This run uses the ASAP7 PDK with modified .lib files. The gates' delay, capacitance and power values were changed, so the results differ from those of the original ASAP7. The other PDK files (.lef, .gds, wire RC) are unchanged.

File: config.mk
export PLATFORM = asap7
export DESIGN_NAME = normalizer_scheduler
export DESIGN_NICKNAME = d
export VERILOG_FILES = /design/src/rtl/rag_csd_sched_pkg.sv /design/src/rtl/rr_arbiter.sv /design/src/rtl/normalizer_scheduler.sv
export SDC_FILE = /design/constraint.sdc
export NUM_CORES = 1
export LEC_CHECK = 0
export BUFFER_PORTS_ARGS = -buffer_cell BUFx2_ASAP7_75t_R
export CORE_UTILIZATION = 30
export CORNER = TC
export CTS_BUF_LIST = BUFx8_ASAP7_75t_R
export DETAILED_ROUTE_END_ITERATION = 6
export GPL_TIMING_DRIVEN = 0
export SLEW_MARGIN = 30
export SYNTH_ARGS = -nofsm -noshare
export SYNTH_HDL_FRONTEND = slang
export SYNTH_SLANG_ARGS = --single-unit
export TC_NLDM_LIB_FILES = /design/modified/asap7sc7p5t_AO_RVT_TT_nldm_211120.lib /design/modified/asap7sc7p5t_INVBUF_RVT_TT_nldm_220122.lib /design/modified/asap7sc7p5t_OA_RVT_TT_nldm_211120.lib /design/modified/asap7sc7p5t_SIMPLE_RVT_TT_nldm_211120.lib /design/modified/asap7sc7p5t_SEQ_RVT_TT_nldm_220123.lib
export TNS_END_PERCENT = 30
File: constraint.sdc
# times in ps, capacitances in fF
create_clock -name clk -period 460 [get_ports clk]
set_input_delay 115 -clock clk [delete_from_list [all_inputs] [get_ports clk]]
set_output_delay 115 -clock clk [all_outputs]
set_load 2 [all_outputs]
File: src/rtl/rag_csd_sched_pkg.sv
// Shared types and defaults for the normalizer scheduler.
package rag_csd_sched_pkg;

    typedef enum logic [1:0] {
        S_IDLE,
        S_ISSUE,
        S_WAIT,
        S_RESP
    } sched_state_t;

    localparam int DEFAULT_TIMEOUT = 64;

endpackage

File: src/rtl/rr_arbiter.sv
// Combinational round-robin arbiter: first asserted request at or after rr_ptr,
// scanning upward and wrapping. Produces a one-hot grant plus its index.
module rr_arbiter #(
    parameter int NUM_REQ = 4,
    parameter int IDX_W   = $clog2(NUM_REQ)
) (
    input  logic [NUM_REQ-1:0] req,
    input  logic [IDX_W-1:0]   rr_ptr,
    output logic [NUM_REQ-1:0] grant,
    output logic [IDX_W-1:0]   grant_idx,
    output logic               grant_vld
);

    logic [IDX_W-1:0] scan_idx;

    // Walk the requesters in priority order starting from rr_ptr; keep the first hit.
    always_comb begin
        grant     = '0;
        grant_idx = '0;
        grant_vld = 1'b0;
        scan_idx  = '0;
        for (int i = 0; i < NUM_REQ; i++) begin
            scan_idx = IDX_W'((int'(rr_ptr) + i) % NUM_REQ);
            if (!grant_vld && req[scan_idx]) begin
                grant[scan_idx] = 1'b1;
                grant_idx       = scan_idx;
                grant_vld       = 1'b1;
            end
        end
    end

endmodule

File: src/rtl/normalizer_scheduler.sv
// Time-shares one embedding normalizer among NUM_REQ requesters: round-robin
// grant, one start pulse per operation, rising-edge completion detect, tagged
// response, and a completion timeout that latches a sticky hang flag.
module normalizer_scheduler
    import rag_csd_sched_pkg::*;
#(
    parameter int NUM_REQ        = 4,
    parameter int TAG_W          = 8,
    parameter int TIMEOUT_CYCLES = DEFAULT_TIMEOUT,
    parameter int IDX_W          = $clog2(NUM_REQ)
) (
    input  logic                          clk,
    input  logic                          rst,
    input  logic [NUM_REQ-1:0]            req_valid,
    input  logic [NUM_REQ-1:0][TAG_W-1:0] req_tag,
    output logic [NUM_REQ-1:0]            req_ready,
    output logic [IDX_W-1:0]              norm_sel,
    output logic                          norm_start,
    input  logic                          norm_done,
    output logic [NUM_REQ-1:0]            resp_valid,
    input  logic [NUM_REQ-1:0]            resp_ready,
    output logic [TAG_W-1:0]              resp_tag,
    output logic                          resp_err,
    output logic                          busy,
    output logic                          norm_hung
);

    localparam int               CNT_W    = $clog2(TIMEOUT_CYCLES);
    localparam logic [CNT_W-1:0] CNT_LAST = CNT_W'(TIMEOUT_CYCLES - 1);
    localparam logic [IDX_W-1:0] IDX_LAST = IDX_W'(NUM_REQ - 1);

    sched_state_t     state_q, state_d;
    logic [IDX_W-1:0] rr_ptr_q;
    logic [IDX_W-1:0] idx_q;
    logic [TAG_W-1:0] tag_q;
    logic             err_q;
    logic             hung_q;
    logic             done_q;
    logic [CNT_W-1:0] wait_cnt_q;

    logic [NUM_REQ-1:0] arb_grant;
    logic [IDX_W-1:0]   arb_idx;
    logic               arb_vld;
    logic               arb_en;
    logic               take;
    logic               done_rise;
    logic               timeout;
    logic               resp_hs;

    // Arbitration only happens in IDLE and never once the normalizer is declared hung.
    assign arb_en    = (state_q == S_IDLE) && !hung_q;
    assign take      = arb_en && arb_vld;
    // Edge detect: a done level left high by the previous operation must not complete this one.
    assign done_rise = norm_done & ~done_q;
    assign timeout   = (wait_cnt_q == CNT_LAST);
    assign resp_hs   = resp_ready[idx_q];

    rr_arbiter #(
        .NUM_REQ (NUM_REQ),
        .IDX_W   (IDX_W)
    ) u_arb (
        .req       (req_valid & {NUM_REQ{arb_en}}),
        .rr_ptr    (rr_ptr_q),
        .grant     (arb_grant),
        .grant_idx (arb_idx),
        .grant_vld (arb_vld)
    );

    // State register.
    always_ff @(posedge clk or posedge rst) begin
        if (rst) state_q <= S_IDLE;
        else     state_q <= state_d;
    end

    // Next-state and handshake outputs.
    always_comb begin
        state_d    = state_q;
        req_ready  = '0;
        norm_start = 1'b0;
        resp_valid = '0;
        unique case (state_q)
            S_IDLE: begin
                req_ready = arb_grant;
                if (take) state_d = S_ISSUE;
            end
            S_ISSUE: begin
                norm_start = 1'b1;
                state_d    = S_WAIT;
            end
            S_WAIT: begin
                if (done_rise || timeout) state_d = S_RESP;
            end
            S_RESP: begin
                resp_valid[idx_q] = 1'b1;
                if (resp_hs) state_d = S_IDLE;
            end
            default: state_d = S_IDLE;
        endcase
    end

    // Request context, wait counter, completion status and round-robin pointer.
    always_ff @(posedge clk or posedge rst) begin
        if (rst) begin
            rr_ptr_q   <= '0;
            idx_q      <= '0;
            tag_q      <= '0;
            err_q      <= 1'b0;
            hung_q     <= 1'b0;
            done_q     <= 1'b0;
            wait_cnt_q <= '0;
        end else begin
            done_q <= norm_done;
            unique case (state_q)
                S_IDLE: begin
                    if (take) begin
                        idx_q <= arb_idx;
                        tag_q <= req_tag[arb_idx];
                        err_q <= 1'b0;
                    end
                end
                S_ISSUE: wait_cnt_q <= '0;
                S_WAIT: begin
                    // A completion edge on the last allowed cycle still counts as success.
                    if (done_rise) begin
                        err_q <= 1'b0;
                    end else if (timeout) begin
                        err_q  <= 1'b1;
                        hung_q <= 1'b1;
                    end else begin
                        wait_cnt_q <= wait_cnt_q + 1'b1;
                    end
                end
                S_RESP: begin
                    if (resp_hs) rr_ptr_q <= (idx_q == IDX_LAST) ? '0 : idx_q + 1'b1;
                end
                default: ;
            endcase
        end
    end

    assign norm_sel  = idx_q;
    assign resp_tag  = tag_q;
    assign resp_err  = err_q;
    assign busy      = (state_q != S_IDLE);
    assign norm_hung = hung_q;

endmodule

File: asap7_excerpts/config.mk
# Some lines of asap7/config.mk
# A value set with ?= is a default, which the design's own settings replace.
export DONT_USE_CELLS          = *x1p*_ASAP7* *xp*_ASAP7*
export DONT_USE_CELLS          += SDF* ICG*
export IO_PLACER_H             ?= M4
export IO_PLACER_V             ?= M5
export MIN_ROUTING_LAYER       ?= M2
export MIN_CLK_ROUTING_LAYER   ?= M4
export MAX_ROUTING_LAYER       ?= M7
File: asap7_excerpts/tech.lef
# Some lines of asap7/lef/asap7_tech_1x_201209.lef
LAYER M1
  TYPE ROUTING ;
  DIRECTION VERTICAL ;
  PITCH 0.036 ;
  WIDTH 0.018 ;
END M1
LAYER M2
  TYPE ROUTING ;
  DIRECTION HORIZONTAL ;
  WIDTH 0.018 ;
  PITCH 0.045 0.036 ;
END M2
LAYER M3
  TYPE ROUTING ;
  DIRECTION VERTICAL ;
  PITCH 0.036 ;
  WIDTH 0.018 ;
END M3
LAYER M4
  TYPE ROUTING ;
  DIRECTION HORIZONTAL ;
  PITCH 0.048 ;
  WIDTH 0.024 ;
END M4
LAYER M5
  TYPE ROUTING ;
  DIRECTION VERTICAL ;
  PITCH 0.048 ;
  WIDTH 0.024 ;
END M5
LAYER M6
  TYPE ROUTING ;
  DIRECTION HORIZONTAL ;
  PITCH 0.064 ;
  WIDTH 0.032 ;
END M6
LAYER M7
  TYPE ROUTING ;
  DIRECTION VERTICAL ;
  PITCH 0.064 ;
  WIDTH 0.032 ;
  TYPE ROUTING ;
  DIRECTION VERTICAL ;
END M7
# Some lines of asap7/lef/asap7sc7p5t_28_R_1x_220121a.lef
SITE asap7sc7p5t
  CLASS CORE ;
  SIZE 0.054 BY 0.270 ;
END asap7sc7p5t
File: asap7_excerpts/setRC.tcl
# Some lines of asap7/setRC.tcl
# Resistance in kohm and capacitance in fF, per um of wire. Final timing uses extracted values instead.
set_layer_rc -layer M2 -resistance 4.62311E-02 -capacitance 1.84542E-01
set_layer_rc -layer M3 -resistance 3.63251E-02 -capacitance 1.53955E-01
set_layer_rc -layer M4 -resistance 2.03083E-02 -capacitance 1.89434E-01
set_layer_rc -layer M5 -resistance 1.93005E-02 -capacitance 1.71593E-01
set_layer_rc -layer M6 -resistance 1.18619E-02 -capacitance 1.76146E-01
set_layer_rc -layer M7 -resistance 1.25311E-02 -capacitance 1.47030E-01
set_wire_rc -signal -resistance 3.23151E-02 -capacitance 1.73323E-01
set_wire_rc -clock -resistance 5.13971E-02 -capacitance 1.44549E-01
File: asap7_excerpts/modified/cells.lib
/* modified .lib (not the original values) */
/* Excerpt of the modified library that the flow read. It holds, for a selection of cell families,
   the type with the most total area after synthesis of the first run. It also covers part of the
   worst setup path after synthesis of the first run. Some of that path's arcs have their delay
   table, with only the index points near the path's slews and loads. Of an arc's conditions, only
   those that set its delay on the path are kept. The other tables are samples, cut to their first
   index points. Units and nominal conditions, the same in each file, are given once. Other cells,
   attributes and tables are omitted. */
/* /design/modified/asap7sc7p5t_AO_RVT_TT_nldm_211120.lib (modified) */
library (asap7sc7p5t_AO_RVT_TT_nldm_211120) {
  delay_model : table_lookup;
  capacitive_load_unit (1,ff);
  leakage_power_unit : "1pW";
  time_unit : "1ps";
  voltage_unit : "1V";
  nom_voltage : 0.7;
  lu_table_template (delay_template_7x7_x1) {
    variable_1 : input_net_transition;
    variable_2 : total_output_net_capacitance;
  }
  power_lut_template (power_template_7x7_x1) {
    variable_1 : input_transition_time;
    variable_2 : total_output_net_capacitance;
  }
  cell (AO21x1_ASAP7_75t_R) {
    area : 0.08748;
    leakage_power () {
      value : 271.786;
    }
    pin (Y) {
      direction : output;
      function : "(A1 * A2) + (B)";
      max_capacitance : 46.08;
      timing () {
        related_pin : "B";
        timing_sense : positive_unate;
        timing_type : combinational;
        when : "(!A1 * A2)";
        cell_rise (delay_template_7x7_x1) {
          index_1 ("5, 10, 20");
          index_2 ("1.44, 2.88");
          values ( \
            "12.9638, 17.4593", \
            "14.3261, 18.8324", \
            "16.619, 21.1344" \
          );
        }
      }
      internal_power () {
        related_pin : "B";
        when : "(!A1 * !A2)";
        rise_power (power_template_7x7_x1) {
          index_1 ("5, 10");
          index_2 ("0.72, 1.44");
          values ( \
            "0.0950077, 0.0988184", \
            "0.0910973, 0.0946928" \
          );
        }
      }
    }
    pin (A1) {
      direction : input;
      capacitance : 0.644989;
      rise_capacitance : 0.644989;
      fall_capacitance : 0.635076;
    }
    pin (A2) {
      direction : input;
      capacitance : 0.661223;
      rise_capacitance : 0.661223;
      fall_capacitance : 0.660748;
    }
    pin (B) {
      direction : input;
      capacitance : 0.662055;
      rise_capacitance : 0.654832;
      fall_capacitance : 0.662055;
    }
  }
}
/* /design/modified/asap7sc7p5t_INVBUF_RVT_TT_nldm_220122.lib (modified) */
library (asap7sc7p5t_INVBUF_RVT_TT_nldm_211120) {
  lu_table_template (delay_template_7x7_x1) {
    variable_1 : input_net_transition;
    variable_2 : total_output_net_capacitance;
  }
  cell (BUFx3_ASAP7_75t_R) {
    area : 0.08748;
    pin (Y) {
      direction : output;
      function : "A";
      max_capacitance : 92.16;
      timing () {
        related_pin : "A";
        timing_sense : positive_unate;
        timing_type : combinational;
        cell_fall (delay_template_7x7_x1) {
          index_1 ("5, 10, 20");
          index_2 ("2.88, 5.76, 11.52");
          values ( \
            "18.8667, 22.6254, 29.2754", \
            "20.5664, 24.3236, 30.9962", \
            "24.2364, 27.9728, 34.4761" \
          );
        }
      }
    }
    pin (A) {
      direction : input;
      capacitance : 0.497376;
      rise_capacitance : 0.497376;
      fall_capacitance : 0.497357;
    }
  }
  cell (BUFx6f_ASAP7_75t_R) {
    area : 0.1458;
    leakage_power () {
      value : 527.961;
    }
    pin (Y) {
      direction : output;
      function : "A";
      max_capacitance : 184.32;
    }
    pin (A) {
      direction : input;
      capacitance : 0.950267;
      rise_capacitance : 0.949335;
      fall_capacitance : 0.950267;
    }
  }
  cell (INVx1_ASAP7_75t_R) {
    area : 0.04374;
    leakage_power () {
      value : 109.48;
    }
    pin (Y) {
      direction : output;
      function : "!A";
      max_capacitance : 46.08;
      timing () {
        related_pin : "A";
        timing_sense : negative_unate;
        timing_type : combinational;
        cell_rise (delay_template_7x7_x1) {
          index_1 ("5, 10, 20");
          index_2 ("0.72, 1.44, 2.88");
          values ( \
            "6.14736, 8.75871, 13.8622", \
            "7.74243, 10.3382, 15.4085", \
            "10.3179, 13.5891, 18.8365" \
          );
        }
      }
    }
    pin (A) {
      direction : input;
      capacitance : 0.737714;
      rise_capacitance : 0.737714;
      fall_capacitance : 0.73738;
    }
  }
}
/* /design/modified/asap7sc7p5t_OA_RVT_TT_nldm_211120.lib (modified) */
library (asap7sc7p5t_OA_RVT_TT_nldm_211120) {
  lu_table_template (delay_template_7x7_x1) {
    variable_1 : input_net_transition;
    variable_2 : total_output_net_capacitance;
  }
  power_lut_template (power_template_7x7_x1) {
    variable_1 : input_transition_time;
    variable_2 : total_output_net_capacitance;
  }
  cell (OA211x2_ASAP7_75t_R) {
    area : 0.11664;
    leakage_power () {
      value : 331.152;
    }
    pin (Y) {
      direction : output;
      function : "(A1 * B * C) + (A2 * B * C)";
      max_capacitance : 92.16;
      timing () {
        related_pin : "C";
        timing_sense : positive_unate;
        timing_type : combinational;
        when : "(A1 * A2 * B)";
        cell_fall (delay_template_7x7_x1) {
          index_1 ("5, 10");
          index_2 ("1.44, 2.88, 5.76");
          values ( \
            "42.9267, 47.6304, 55.1182", \
            "44.8316, 49.5626, 57.0331" \
          );
        }
      }
      internal_power () {
        related_pin : "C";
        when : "(!A1 * A2 * B)";
        rise_power (power_template_7x7_x1) {
          index_1 ("5, 10");
          index_2 ("1.44, 2.88, 5.76");
          values ( \
            "0.103997, 0.107413, 0.111778", \
            "0.102908, 0.106401, 0.111065" \
          );
        }
      }
    }
    pin (A1) {
      direction : input;
      capacitance : 0.439283;
      rise_capacitance : 0.434811;
      fall_capacitance : 0.439283;
    }
    pin (A2) {
      direction : input;
      capacitance : 0.465217;
      rise_capacitance : 0.464986;
      fall_capacitance : 0.465217;
    }
    pin (B) {
      direction : input;
      capacitance : 0.354431;
      rise_capacitance : 0.354431;
      fall_capacitance : 0.348794;
    }
    pin (C) {
      direction : input;
      capacitance : 0.364009;
      rise_capacitance : 0.364009;
      fall_capacitance : 0.35627;
    }
  }
}
/* /design/modified/asap7sc7p5t_SIMPLE_RVT_TT_nldm_211120.lib (modified) */
library (asap7sc7p5t_SIMPLE_RVT_TT_nldm_211120) {
  lu_table_template (delay_template_7x7_x1) {
    variable_1 : input_net_transition;
    variable_2 : total_output_net_capacitance;
  }
  cell (AND2x2_ASAP7_75t_R) {
    area : 0.08748;
    leakage_power () {
      value : 389.444;
    }
    pin (Y) {
      direction : output;
      function : "(A * B)";
      max_capacitance : 92.16;
      timing () {
        related_pin : "B";
        timing_sense : positive_unate;
        timing_type : combinational;
        cell_fall (delay_template_7x7_x1) {
          index_1 ("10, 20");
          index_2 ("1.44, 2.88");
          values ( \
            "16.9723, 19.5238", \
            "19.9854, 22.5204" \
          );
        }
      }
    }
    pin (A) {
      direction : input;
      capacitance : 0.434993;
      rise_capacitance : 0.434993;
      fall_capacitance : 0.423093;
    }
    pin (B) {
      direction : input;
      capacitance : 0.47369;
      rise_capacitance : 0.473422;
      fall_capacitance : 0.47369;
    }
  }
  cell (NAND2x1_ASAP7_75t_R) {
    area : 0.08748;
    leakage_power () {
      value : 195.244;
    }
    pin (Y) {
      direction : output;
      function : "(!A) + (!B)";
      max_capacitance : 46.08;
      timing () {
        related_pin : "A";
        timing_sense : negative_unate;
        timing_type : combinational;
        cell_rise (delay_template_7x7_x1) {
          index_1 ("5, 10, 20");
          index_2 ("0.72, 1.44");
          values ( \
            "11.7261, 15.0757", \
            "13.6645, 17.124", \
            "17.7983, 21.1926" \
          );
        }
      }
    }
    pin (A) {
      direction : input;
      capacitance : 1.0892;
      rise_capacitance : 1.0892;
      fall_capacitance : 1.04937;
    }
    pin (B) {
      direction : input;
      capacitance : 1.08936;
      rise_capacitance : 1.08773;
      fall_capacitance : 1.08936;
    }
  }
  cell (NOR2x1_ASAP7_75t_R) {
    area : 0.08748;
    leakage_power () {
      value : 151.816;
    }
    pin (Y) {
      direction : output;
      function : "(!A * !B)";
      max_capacitance : 46.08;
    }
    pin (A) {
      direction : input;
      capacitance : 1.15156;
      rise_capacitance : 1.1083;
      fall_capacitance : 1.15156;
    }
    pin (B) {
      direction : input;
      capacitance : 1.16976;
      rise_capacitance : 1.16976;
      fall_capacitance : 1.16692;
    }
  }
  cell (NOR3x2_ASAP7_75t_R) {
    area : 0.2916;
    pin (Y) {
      direction : output;
      function : "(!A * !B * !C)";
      max_capacitance : 92.16;
      timing () {
        related_pin : "C";
        timing_sense : negative_unate;
        timing_type : combinational;
        cell_rise (delay_template_7x7_x1) {
          index_1 ("10, 20");
          index_2 ("1.44, 2.88, 5.76, 11.52");
          values ( \
            "20.1533, 24.4654, 32.9523, 49.7601", \
            "23.5163, 27.9814, 36.5105, 53.346" \
          );
        }
      }
    }
    pin (A) {
      direction : input;
      capacitance : 3.06228;
      rise_capacitance : 3.06228;
      fall_capacitance : 3.05326;
    }
    pin (B) {
      direction : input;
      capacitance : 2.99476;
      rise_capacitance : 2.87755;
      fall_capacitance : 2.99476;
    }
    pin (C) {
      direction : input;
      capacitance : 2.76262;
      rise_capacitance : 2.63257;
      fall_capacitance : 2.76262;
    }
  }
  cell (OR2x2_ASAP7_75t_R) {
    area : 0.08748;
    pin (Y) {
      direction : output;
      function : "(A) + (B)";
      max_capacitance : 92.16;
      timing () {
        related_pin : "B";
        timing_sense : positive_unate;
        timing_type : combinational;
        cell_rise (delay_template_7x7_x1) {
          index_1 ("20, 40, 80");
          index_2 ("1.44, 2.88, 5.76");
          values ( \
            "23.3909, 26.8239, 33.0074", \
            "29.077, 32.5833, 38.8302", \
            "36.8596, 40.5, 46.8078" \
          );
        }
      }
    }
    pin (A) {
      direction : input;
      capacitance : 0.456045;
      rise_capacitance : 0.445912;
      fall_capacitance : 0.456045;
    }
    pin (B) {
      direction : input;
      capacitance : 0.468688;
      rise_capacitance : 0.468688;
      fall_capacitance : 0.467603;
    }
  }
  cell (OR2x6_ASAP7_75t_R) {
    area : 0.17496;
    pin (Y) {
      direction : output;
      function : "(A) + (B)";
      max_capacitance : 184.32;
      timing () {
        related_pin : "B";
        timing_sense : positive_unate;
        timing_type : combinational;
        cell_fall (delay_template_7x7_x1) {
          index_1 ("5, 10, 20");
          index_2 ("2.88, 5.76");
          values ( \
            "26.2351, 29.1355", \
            "27.655, 30.5551", \
            "30.3294, 33.2288" \
          );
        }
      }
    }
    pin (A) {
      direction : input;
      capacitance : 0.915084;
      rise_capacitance : 0.915084;
      fall_capacitance : 0.914526;
    }
    pin (B) {
      direction : input;
      capacitance : 0.902628;
      rise_capacitance : 0.882711;
      fall_capacitance : 0.902628;
    }
  }
  cell (OR3x1_ASAP7_75t_R) {
    area : 0.08748;
    leakage_power () {
      value : 127.435;
    }
    pin (Y) {
      direction : output;
      function : "(A) + (B) + (C)";
      max_capacitance : 46.08;
    }
    pin (A) {
      direction : input;
      capacitance : 0.532358;
      rise_capacitance : 0.532358;
      fall_capacitance : 0.530471;
    }
    pin (B) {
      direction : input;
      capacitance : 0.497756;
      rise_capacitance : 0.487569;
      fall_capacitance : 0.497756;
    }
    pin (C) {
      direction : input;
      capacitance : 0.498013;
      rise_capacitance : 0.486876;
      fall_capacitance : 0.498013;
    }
  }
  cell (TIEHIx1_ASAP7_75t_R) {
    area : 0.04374;
    leakage_power () {
      value : 1.64845;
    }
    pin (H) {
      direction : output;
      function : "1";
    }
  }
  cell (XNOR2x2_ASAP7_75t_R) {
    area : 0.16038;
    leakage_power () {
      value : 473.074;
    }
    pin (Y) {
      direction : output;
      function : "(A * B) + (!A * !B)";
      max_capacitance : 92.16;
      timing () {
        related_pin : "A";
        timing_sense : positive_unate;
        timing_type : combinational;
        when : "B";
        cell_rise (delay_template_7x7_x1) {
          index_1 ("5, 10");
          index_2 ("1.44, 2.88");
          values ( \
            "25.2488, 29.5099", \
            "26.5801, 30.8406" \
          );
        }
      }
    }
    pin (A) {
      direction : input;
      capacitance : 0.972655;
      rise_capacitance : 0.968393;
      fall_capacitance : 0.972655;
    }
    pin (B) {
      direction : input;
      capacitance : 0.940348;
      rise_capacitance : 0.940348;
      fall_capacitance : 0.83577;
    }
  }
}
/* /design/modified/asap7sc7p5t_SEQ_RVT_TT_nldm_220123.lib (modified) */
library (asap7sc7p5t_SEQ_RVT_TT_nldm_220123) {
  lu_table_template (delay_template_7x7) {
    variable_1 : input_net_transition;
    variable_2 : total_output_net_capacitance;
  }
  power_lut_template (passive_power_template_7x1) {
    variable_1 : input_transition_time;
  }
  cell (DFFASRHQNx1_ASAP7_75t_R) {
    area : 0.37908;
    leakage_power () {
      value : 735.815;
    }
    pin (QN) {
      direction : output;
      function : "IQN";
      max_capacitance : 46.08;
      timing () {
        related_pin : "CLK";
        timing_sense : non_unate;
        timing_type : rising_edge;
        cell_rise (delay_template_7x7) {
          index_1 ("5, 10, 20");
          index_2 ("0.72, 1.44, 2.88");
          values ( \
            "59.4918, 65.5082, 75.4019", \
            "61.4924, 67.5069, 77.4073", \
            "65.3847, 71.4192, 81.3089" \
          );
        }
      }
    }
    pin (CLK) {
      direction : input;
      capacitance : 0.490673;
      rise_capacitance : 0.490673;
      fall_capacitance : 0.488762;
      internal_power () {
        when : "(!D * !RESETN * !SETN * !QN)";
        rise_power (passive_power_template_7x1) {
          index_1 ("5, 10, 20");
          values ( \
            "0.19225, 0.190158, 0.186644" \
          );
        }
      }
    }
    pin (D) {
      direction : input;
      capacitance : 0.59538;
      rise_capacitance : 0.59538;
      fall_capacitance : 0.59228;
    }
    pin (RESETN) {
      direction : input;
      capacitance : 0.784177;
      rise_capacitance : 0.784177;
      fall_capacitance : 0.781563;
    }
    pin (SETN) {
      direction : input;
      capacitance : 1.14422;
      rise_capacitance : 1.14187;
      fall_capacitance : 1.14422;
    }
    ff (IQN,IQNN) {
      clear : "!SETN";
      clocked_on : "CLK";
      next_state : "!D";
      preset : "!RESETN";
    }
  }
}
The following results are with the modified .lib, not the original.
* Cells and area after synthesis of the first run, for the excerpt's cell types
Cells by type:
- DFFASRHQNx1 | count 23, area of all instances 8.719 µm²
- AO21x1 | count 37, area of all instances 3.237 µm²
- OA211x2 | count 20, area of all instances 2.333 µm²
- AND2x2 | count 24, area of all instances 2.100 µm²
- BUFx6f | count 6, area of all instances 0.875 µm²
- INVx1 | count 20, area of all instances 0.875 µm²
- OR3x1 | count 7, area of all instances 0.612 µm²
- BUFx3 | count 6, area of all instances 0.525 µm²
- NAND2x1 | count 6, area of all instances 0.525 µm²
- OR2x2 | count 6, area of all instances 0.525 µm²
- NOR2x1 | count 5, area of all instances 0.437 µm²
- XNOR2x2 | count 2, area of all instances 0.321 µm²
- NOR3x2 | count 1, area of all instances 0.292 µm²
- OR2x6 | count 1, area of all instances 0.175 µm²
- TIEHIx1 | count 1, area of all instances 0.044 µm²
- other types (21) | count 69, area of all instances 7.727 µm²
- all cells | count 234, area of all instances 29.320 µm²

* Cell delays on the worst setup path before layout of the first run
OpenSTA, ideal clock, no wires.
Launch: path kind input-to-output, input arrival 115.0 ps
Arc by arc:
- BUFx3 | timing arc A->Y, transitions fall->fall, input slew 0.0 ps, fanout 6, load 4.65 fF, cell delay 19.5 ps, arrival at the output 134.5 ps
- AND2x2 | timing arc B->Y, transitions fall->fall, input slew 15.1 ps, fanout 1, load 0.36 fF, cell delay 16.6 ps, arrival at the output 151.1 ps
- OA211x2 | timing arc C->Y, transitions fall->fall, input slew 5.4 ps, fanout 2, load 1.32 fF, cell delay 42.7 ps, arrival at the output 193.8 ps
- OR2x6 | timing arc B->Y, transitions fall->fall, input slew 17.6 ps, fanout 3, load 4.43 fF, cell delay 31.3 ps, arrival at the output 225.0 ps
- NOR3x2 | timing arc C->Y, transitions fall->rise, input slew 13.5 ps, fanout 7, load 3.61 fF, cell delay 27.8 ps, arrival at the output 252.8 ps
- BUFx2 | timing arc A->Y, transitions rise->rise, input slew 42.7 ps, fanout 10, load 4.66 fF, cell delay 35.3 ps, arrival at the output 288.1 ps
- OR2x2 | timing arc B->Y, transitions rise->rise, input slew 24.9 ps, fanout 2, load 0.99 fF, cell delay 23.7 ps, arrival at the output 311.9 ps
- AND3x1 | timing arc C->Y, transitions rise->rise, input slew 9.6 ps, fanout 1, load 0.65 fF, cell delay 19.6 ps, arrival at the output 331.4 ps
- AO21x1 | timing arc B->Y, transitions rise->rise, input slew 10.1 ps, fanout 1, load 2.00 fF, cell delay 16.1 ps, arrival at the output 347.5 ps
At the end point: arrival 347.5 ps, data required time 345.0 ps, path slack -2.5 ps

The following results are with the modified .lib, not the original.
==> results of run 1 <==
[worst max-delay path, delay by kind of cell (launching register included)]
kind	cells	cell delay [ps]
and+or+nand+nor	5	123
DFF	1	73
AOI/OAI and AO/OA	2	59
buffers and inverters	2	45
[how the worst min path moves through the flow]
stage                          from                    to  slack [ps]  cells past startpoint
4_1_cts        resp_err$_DFFE_PP0P_  resp_err$_DFFE_PP0P_          68                      1
2_1_floorplan  resp_err$_DFFE_PP0P_  resp_err$_DFFE_PP0P_          66                      1
3_3_place_gp   resp_err$_DFFE_PP0P_  resp_err$_DFFE_PP0P_          69                      1
5_1_grt                   norm_done      done_q$_DFF_PP0_          68                      1
3_5_place_dp   resp_err$_DFFE_PP0P_  resp_err$_DFFE_PP0P_          68                      1
6_report       resp_err$_DFFE_PP0P_  resp_err$_DFFE_PP0P_          67                      1
[state kept, by name, summed over array words and instances (netlist names)]
name and count:
wait_cnt_q 6, resp_tag 8, done_q 1, norm_hung 1
state_q 2, resp_err 1, norm_sel 2, rr_ptr_q 2
[metal layers]
metal	share of wire, %	routed length (um)	up-vias	global-route usage, %
M1	-	-	1006	-
M2	40	276	1349	14.9
M3	45	310	140	11.3
M4	9.1	62	30	1.79
M5	5.0	34	0	2.40
M6	0	0	0	0
M7	0	0	-	0
[cells by family after synthesis]
| kind of cell | count (synthesis) | synth area share, % |
|---|---|---|
| DFF | 23 | 29.7 |
| AOI/OAI and AO/OA | 92 | 33.9 |
| xor gates and xnor gates | 4 | 2.19 |
| other | 1 | 0.149 |
| buffers and inverters | 42 | 10.3 |
| and+or+nand+nor | 72 | 23.7 |
[final cells by class]
cell class | instances | share of cell area, %
sequential | 23 | 22.7
tie | 23 | 2.62
buffer | 19 | 5.39
inverter | 22 | 2.62
timing repair buffer | 72 | 14.0
clock inverter | 1 | 0.152
clock buffer | 3 | 1.37
tap | 72 | 5.47
multi-input combinational | 168 | 45.6
[layout by cell type (no fill, tap or decap), types with 11 or more instances in the layout]
| cell type | instances |
|---|---|
| INVx1 | 20 |
| BUFx3 | 14 |
| AND2x2 | 24 |
| DFFASRHQNx1 | 23 |
| TIEHIx1 | 23 |
| AO21x1 | 37 |
| OA21x2 | 11 |
| BUFx2 | 68 |
| OA211x2 | 20 |
[through the flow]
stage	utilization, %	power, W	setup TNS, ps	cells	setup slack (ps)
floorplan	-	0.0000345	0	256	3.12
global placement	38.6	0.0000412	-110	390	-32.2
detailed placement	38.6	0.0000412	-110	390	-31.9
CTS	40.4	0.0000836	-8.38	404	-4.21
global route	40.2	0.0000863	-39.8	403	-13.2
finish	40.2	0.0000827	-1.71	403	-1.71
[where the power goes]
group	switching, W	leakage, nW	internal (W)
combinational	0.00000700	64.7	0.00000715
clock	0.0000199	1.03	0.0000222
sequential	0.0000000522	9.17	0.0000263
[timing repair]
| action | in CTS | in global routing |
|---|---|---|
| endpoints found under the setup margin | 4 | 4 |
| resized for setup | 6 | 0 |
| pin swaps | 6 | 2 |
| setup buffers | 10 | 0 |
==> reports/results.ini, run 1 <==
[status]
status=complete, but fails checks
violations=setup timing

[cells_and_area]
fin_area_um2=38.4
seqCellArea_um2=8.72
areaGrowthSynthToFinish_pct=31.0
diodes=0
drive_gt1_share_pct=50.2
multi_input_area_um2=17.5
layout.nets=375
nFillCells=528

[worst_setup_path]
critPathMaxStageDelay_ps=73
worstPathMaxFanout=7
cp-start-kind=flip-flop
r2r_setup_slack_ps=60
crit_chain=BUFx3 > AND3x2 > OA211x2 > OR2x6 > NOR3x2 > OR2x2 > AND3x1 > AO21x1 > BUFx2
critical_path_class=reg -> out
worstSetupStartpoint=state_q[0]$_DFFE_PP0P_
cp_slowest_cell=DFFASRHQNx1
endpoint=req_ready[1]
r2r-end=resp_tag[1]$_DFFE_PP0P_
required_ps=345
crit_path_end_kind=output pin
rr_startpoint=state_q[0]$_DFFE_PP0P_
ff2ff_path_depth=11
cp.arrival_ps=347

[synth]
ys.flop_type=DFFASRHQNx1
seq_area_frac_synth_pct=29.7
yosysMostFrequentCell=AO21x1
ys_types=36
async_flop_share_pct=100
synth_area_um2=29.3
synthCells=234
synth.avg_cell_area_um2=0.125
ys_ff_latch=23
yosysTopAreaCellShare_pct=29.7
yosys-top-cells-count=AO21x1, AND2x2, DFFASRHQNx1
synth_top_area_cell=DFFASRHQNx1
ys.warnings.count=1
synth_area_leaders=DFFASRHQNx1, AO21x1, OA211x2

[detailed_routing]
first_iter_violations=88
avgRoutedWirePerCell_um=1.70
ant_nets=0
route.detailed.drc=0
drt-total-wl_um=684
vias=2525
dr.pass1.iters=4
viasPerCell=6.27

[job]
cap_violations=0

[pwr]
vdd_drop_max_uv=1170
p_per_area_nw_per_um2=2150
power.leakage_nw=74.9

[placed_design]
port_buffers=62
dpl-instance-area_um2=36.9
place_congestion=0.518
hpwl_um=539

[timing]
fin_crit_ps=462
clock_skew_ps=1.72
period_share_pct=100
timing.hold.ws_ps=66.9
fmax_ghz=2.17
slew_headroom_pct=41.2
grt_setup_unrepaired=yes
finalHoldViolations=0
setup_viol=1
tightest_slew_ps=188
setup_slack_ps=-1.71
drv_slew=0

[global_route]
grt_pass1_vias=2436
grt_usage_pct=6.18
grt_max_degree=24
grt_pass1_wl_mm=1.13
grt-ovfl-total=0

[cts]
clk_latency_ps=45
cts_buffers=3
cts.path.max_buffers=2
clock-root-buffer=BUFx8
h-tree-depth=1
clk_pin_slew_ps=18
cts_tree=built
clkSinkCount=23
cts_hold_buffers=0

[die]
core_um2=95.5
die_area_um2=141
start_util_pct=30.7
fp.dieH_um=11.9
num_io_pins=65
die_x_um=11.9
rows=36

[hold_path]
hp-class=reg -> reg

Note: power is estimated with default switching activity, not from simulation.
==> inputs of run 2 (changes only) <==
- BUFFER_PORTS_ARGS: -buffer_cell BUFx2_ASAP7_75t_R -> -buffer_cell BUFx3_ASAP7_75t_R
- GPL_ROUTABILITY_DRIVEN: default -> 0
The following results are with the modified .lib, not the original.
==> run 2 against run 1 <==
  * The flow now finishes without violations
  * Sequential share of layout area decreased by 0.54 points
  * Clock skew shrank 0.066 ps
  * Sequential power hardly changed
  * Combinational power up 13%
  * Critical endpoint unchanged
  * Largest power group unchanged
==> reports/results.ini, run 2 (same netlist as run 1, synthesis figures left out) <==
[global_route]
grt_max_degree=24  ; unchanged
grt_pass1_vias=2447  ; +0.45%
grt-ovfl-total=0  ; unchanged
grt_pass1_wl_mm=1.12  ; -1.4%
grt_usage_pct=6.02  ; -0.16 points

[cts]
clk_latency_ps=45  ; about the same
cts_hold_buffers=0  ; unchanged
cts.path.max_buffers=2  ; unchanged
h-tree-depth=1  ; unchanged
clk_pin_slew_ps=17  ; about the same
cts_buffers=3  ; unchanged
clkSinkCount=23  ; unchanged
clock-root-buffer=BUFx8
cts_tree=built

[worst_setup_path]
r2r-end=resp_tag[1]$_DFFE_PP0P_
critical_path_class=reg -> out
r2r_setup_slack_ps=48  ; -12 ps
rr_startpoint=state_q[0]$_DFFE_PP0P_
worstPathMaxFanout=7  ; unchanged
cp-start-kind=flip-flop
required_ps=345  ; about the same
crit_path_end_kind=output pin
cp.arrival_ps=338  ; -9 ps
ff2ff_path_depth=12  ; +1

[detailed_routing]
route.detailed.drc=0  ; unchanged
first_iter_violations=79  ; -10%
ant_nets=0  ; unchanged
drt-total-wl_um=668  ; -2.3%
avgRoutedWirePerCell_um=1.66  ; -2.1%
vias=2493  ; -1.3%
dr.pass1.iters=4  ; unchanged
viasPerCell=6.20  ; -1.0%

[cells_and_area]
layout.nets=374  ; -0.27%
areaGrowthSynthToFinish_pct=34.2
diodes=0  ; unchanged
drive_gt1_share_pct=50.3  ; +0.15 points
final_common_cell=BUFx3
largest_reg_flops=8  ; unchanged
fin_area_um2=39.3  ; +2.4%
layout_common_cells=BUFx3, AO21x1, AND2x2

[die]
core_um2=95.5  ; unchanged
rows=36  ; unchanged
die_area_um2=141  ; unchanged
start_util_pct=30.7  ; unchanged
fp.dieH_um=11.9  ; unchanged
die_x_um=11.9  ; unchanged
num_io_pins=65  ; unchanged

[pwr]
power.leakage_nw=78.7  ; +5.1%
p_per_area_nw_per_um2=2140  ; -0.39%
vdd_drop_max_uv=1040  ; -11%

[timing]
period_share_pct=98.4  ; -2.0 points
slew_headroom_pct=41.3  ; +0.10 points
drv_slew=0  ; unchanged
tightest_slew_ps=188  ; -0.329 ps
finalHoldViolations=0  ; unchanged
grt_setup_unrepaired=yes
setup_slack_ps=7.47  ; +9.19 ps
setup_viol=0  ; -1
fmax_ghz=2.21  ; +2.0%
fin_crit_ps=453  ; -9.19 ps
clock_skew_ps=1.65  ; -0.0660 ps

[status]
status=completed

[placed_design]
post-place-ws_ps=-27.4  ; +4.53 ps
hpwl_um=541  ; +0.46%
port_buffers=62  ; unchanged
dpl-instance-area_um2=37.8  ; +2.4%

[hold_path]
min_path_cells=1  ; unchanged
hp-class=reg -> reg
min_from=resp_err$_DFFE_PP0P_
hold_end=resp_err$_DFFE_PP0P_

[job]
cap_violations=0  ; unchanged

run 2: cell count changes in the layout (fill, tap and decap cells not counted), sizes merged:
cell,before,now
BUF,94,93
run 2: through the flow:
step	utilization [%]	TNS, ps	instances	total power, W	hold slack (ps)
6_report	41.2	0	402	0.0000843	67.7
3_3_place_gp	39.6	-90.9	390	0.0000432	68.5
4_1_cts	41.1	-5.18	402	0.0000854	67.3
2_1_floorplan	-	0	256	0.0000345	65.5
5_1_grt	41.2	-12.5	402	0.0000877	66.1
3_5_place_dp	39.6	-92.7	390	0.0000432	69.5
run 2: where the power goes:
group	internal (W)	switching [W]	total [W]
Combinational	0.00000912	0.00000695	0.0000161
Clock	0.0000222	0.0000196	0.0000418
Sequential	0.0000263	0.0000000521	0.0000264
run 2: metal layers:
layer | up-vias | global-route usage, % | wire length [um]
M4 | 30 | 2.26 | 68
M7 | - | 0 | 0
M1 | 1004 | - | -
M5 | 0 | 2.37 | 36
M2 | 1314 | 13.9 | 266
M3 | 145 | 11.1 | 296
M6 | 0 | 0 | 0
run 2: layout make-up:
| type | count | area, um2 |
|---|---|---|
| Tap cell | 72 | 2.10 |
| Sequential cell | 23 | 8.72 |
| Clock inverter | 1 | 0.0583 |
| Multi-Input combinational cell | 168 | 17.6 |
| Tie cell | 23 | 1.01 |
| Inverter | 22 | 1.01 |
| Buffer | 19 | 2.07 |
| Timing Repair Buffer | 71 | 6.27 |
| Fill cell | 531 | 56.2 |
| Clock buffer | 3 | 0.525 |
run 2: critical path, stage by stage, from the launching register on:
cell and delay (ps):
DFFASRHQNx1 73, BUFx3 26, AND3x2 19, OA211x2 48, OR2x6 33, NOR3x2 19
OR2x2 25, AND3x1 20, AO21x1 12, BUFx3 17
run 2: worst max-delay path by stage:
stage	from	cells after the start	to	slack, ps
after global routing	state_q[0]$_DFFE_PP0P_	9	req_ready[1]	-7
after CTS	state_q[0]$_DFFE_PP0P_	10	req_ready[1]	-3
after detailed placement	req_valid[2]	10	req_ready[2]	-27
final	state_q[0]$_DFFE_PP0P_	9	req_ready[1]	7
after global placement	req_valid[2]	10	req_ready[2]	-27
after floorplan	req_valid[0]	9	req_ready[1]	3
run 2: what timing repair did:
action                                  CTS  global route
hold endpoints to repair                  0             0
gates cloned                              0             0
setup buffers                             8             1
endpoints found under the setup margin    4             4
gates resized for setup                   6             2
pin swaps                                 5             5
==> inputs of run 3 (changes only) <==
- CORE_UTILIZATION: 30 -> 46
- CTS_CLUSTER_SIZE: default -> 16
- PLACE_DENSITY: default -> 0.75
The following results are with the modified .lib, not the original.
==> run 3 against run 2 <==
  * Fmax increased by 0.38%
  * Non-clock buffer count increased by 3
  * Global-route usage increased by 2.5 points
  * Total power increased by 0.33%
  * Via count increased by 2.3%
  * Core utilization increased by 22 points
  * Critical path depth increased by 1
  * Cell count decreased by 2.7%
  * Sequential share of layout area increased by 0.13 points
==> reports/results.ini, run 3 (same netlist as run 1, synthesis figures left out) <==
[detailed_routing]
m4_wirelength_um=76  ; +12%
dr.pass1.iters=4  ; unchanged
dr_wl_m3_um=300  ; +1.4%
vias=2551  ; +2.3%
viasPerCell=6.52  ; +5.2%
drt-total-wl_um=662  ; -0.90%
avgRoutedWirePerCell_um=1.69  ; +1.9%
ant_nets=0  ; unchanged
route.detailed.drc=0  ; unchanged
first_iter_violations=47  ; -41%
wirelength_m2_um=252  ; -5.3%

[worst_setup_path]
endpoint=req_ready[2]
crit_path_end_kind=output pin
required_ps=345  ; about the same
cp.arrival_ps=336  ; -2 ps
r2r_setup_slack_ps=46  ; -2 ps
rr_startpoint=state_q[0]$_DFFE_PP0P_
worstPathMaxFanout=10  ; +3
worstSetupStartpoint=rr_ptr_q[0]$_DFFE_PP0P_
r2r-end=resp_tag[1]$_DFFE_PP0P_
critical_path_class=reg -> out
ff2ff_path_depth=12  ; unchanged
cp-start-kind=flip-flop

[timing]
slew_headroom_pct=41.0  ; -0.35 points
clock_skew_ps=2.01  ; +0.363 ps
tightest_slew_ps=189  ; +1.13 ps
finalHoldViolations=0  ; unchanged
grt_setup_unrepaired=no
drv_slew=0  ; unchanged
fin_crit_ps=451  ; -1.72 ps
setup-tns-final_ps=0  ; unchanged
period_share_pct=98.0  ; -0.37 points
setup_viol=0  ; unchanged
timing.hold.ws_ps=67.7  ; +0.00620 ps
fmax_ghz=2.22  ; +0.38%

[cts]
h-tree-depth=1  ; unchanged
clk_latency_ps=46  ; about the same
clk_pin_slew_ps=18  ; about the same
cts.path.max_buffers=2  ; unchanged
clkSinkCount=23  ; unchanged
cts_tree=built
cts_buffers=3  ; unchanged
clock-root-buffer=BUFx8

[global_route]
grt-ovfl-total=0  ; unchanged
grt_usage_pct=8.50  ; +2.5 points
grt_pass1_wl_mm=1.11  ; -0.36%
grt_pass1_vias=2467  ; +0.82%
grt_max_degree=24  ; unchanged

[placed_design]
port_buffers=62  ; unchanged
hpwl_um=523  ; -3.4%

[cells_and_area]
drive_gt1_share_pct=50.5  ; +0.15 points
diodes=0  ; unchanged
final_common_cell=BUFx3
largest_reg_flops=8  ; unchanged
areaGrowthSynthToFinish_pct=33.4
layout_common_cells=BUFx3, AO21x1, AND2x2
layout.nets=377  ; +0.80%

[job]
cap_violations=0  ; unchanged

[hold_path]
hp-class=reg -> reg

[die]
start_util_pct=47.2  ; +16 points
die_x_um=9.98  ; -16%
num_io_pins=65  ; unchanged
core_um2=62.2  ; -35%
rows=29  ; -19%
die_area_um2=99.7  ; -29%
fp.dieH_um=9.98  ; -16%

[pwr]
power_w=0.0000846  ; +0.33%
p_per_area_nw_per_um2=2160  ; +0.93%
vdd_drop_max_uv=1250  ; +20%
power.leakage_nw=79.2  ; +0.53%

[status]
status=completed

==> run 3: cell types whose count changed in the layout (fill, tap and decap cells not counted) <==
| cell | change |
|---|---|
| BUFx3 | +3 |
| NOR2x1 | +1 |
| NOR2x2 | -1 |
| BUFx6f | -1 |
| BUFx4f | +1 |
==> run 3: layout make-up <==
cell class                 count  area [um2]
fill                         345        23.1
timing repair buffer          74        6.47
multi-input combinational    168        17.5
inverter                      22        1.01
clock inverter                 1      0.0583
buffer                        19        2.10
clock buffer                   3       0.525
sequential                    23        8.72
tap                           58        1.69
tie                           23        1.01
==> run 3: where the power goes <==
group	switching (W)	internal [W]	total (W)
Clock	0.0000199	0.0000222	0.0000421
Combinational	0.00000693	0.00000912	0.0000161
Sequential	0.0000000549	0.0000263	0.0000264
==> run 3: worst min path at each step <==
stage / slack (ps) / startpoint / cells past startpoint / endpoint
2_1_floorplan: 66 / resp_err$_DFFE_PP0P_ / 1 / resp_err$_DFFE_PP0P_
3_3_place_gp: 69 / wait_cnt_q[5]$_DFFE_PP0P_ / 1 / wait_cnt_q[5]$_DFFE_PP0P_
3_5_place_dp: 68 / resp_err$_DFFE_PP0P_ / 1 / resp_err$_DFFE_PP0P_
4_1_cts: 67 / resp_err$_DFFE_PP0P_ / 1 / resp_err$_DFFE_PP0P_
5_1_grt: 67 / norm_done / 1 / done_q$_DFF_PP0_
6_report: 68 / resp_err$_DFFE_PP0P_ / 1 / resp_err$_DFFE_PP0P_
==> run 3: metrics by stage <==
stage | utilization, % | std cells | instance area [um2] | worst slack (ps)
after floorplan | - | 256 | 30.3 | 3.12
after global placement | 60.2 | 376 | 37.4 | -27.8
after global routing | 62.9 | 391 | 39.1 | 0.949
final | 62.9 | 391 | 39.1 | 9.19
after CTS | 63.0 | 391 | 39.2 | -1.19
after detailed placement | 60.2 | 376 | 37.4 | -26.4
==> run 3: what timing repair did <==
item / CTS / global route
endpoints found under the setup margin: 4 / 4
hold buffers: 0 / 0
setup buffers: 11 / 2
pin swaps: 8 / 3
gates cloned: 0 / 0
gates resized for setup: 7 / 0
==> run 3: critical path: stages, from the launching register on <==
cell and delay [ps]:
DFFASRHQNx1 67, BUFx6f 25, BUFx4f 27, AND4x1 30
OR2x2 27, BUFx3 21, NOR2x1 18, AND2x2 19
AO21x1 17, AO22x1 20, BUFx3 19
==> run 3: routing by layer <==
layer | vias to the layer above | part of all wire, % | global-route usage [%]
M1 | 1010 | - | -
M2 | 1350 | 38 | 19.4
M3 | 159 | 45 | 15.7
M4 | 32 | 11 | 3.29
M5 | 0 | 5.0 | 3.34
M6 | 0 | 0 | 0
M7 | - | 0 | 0
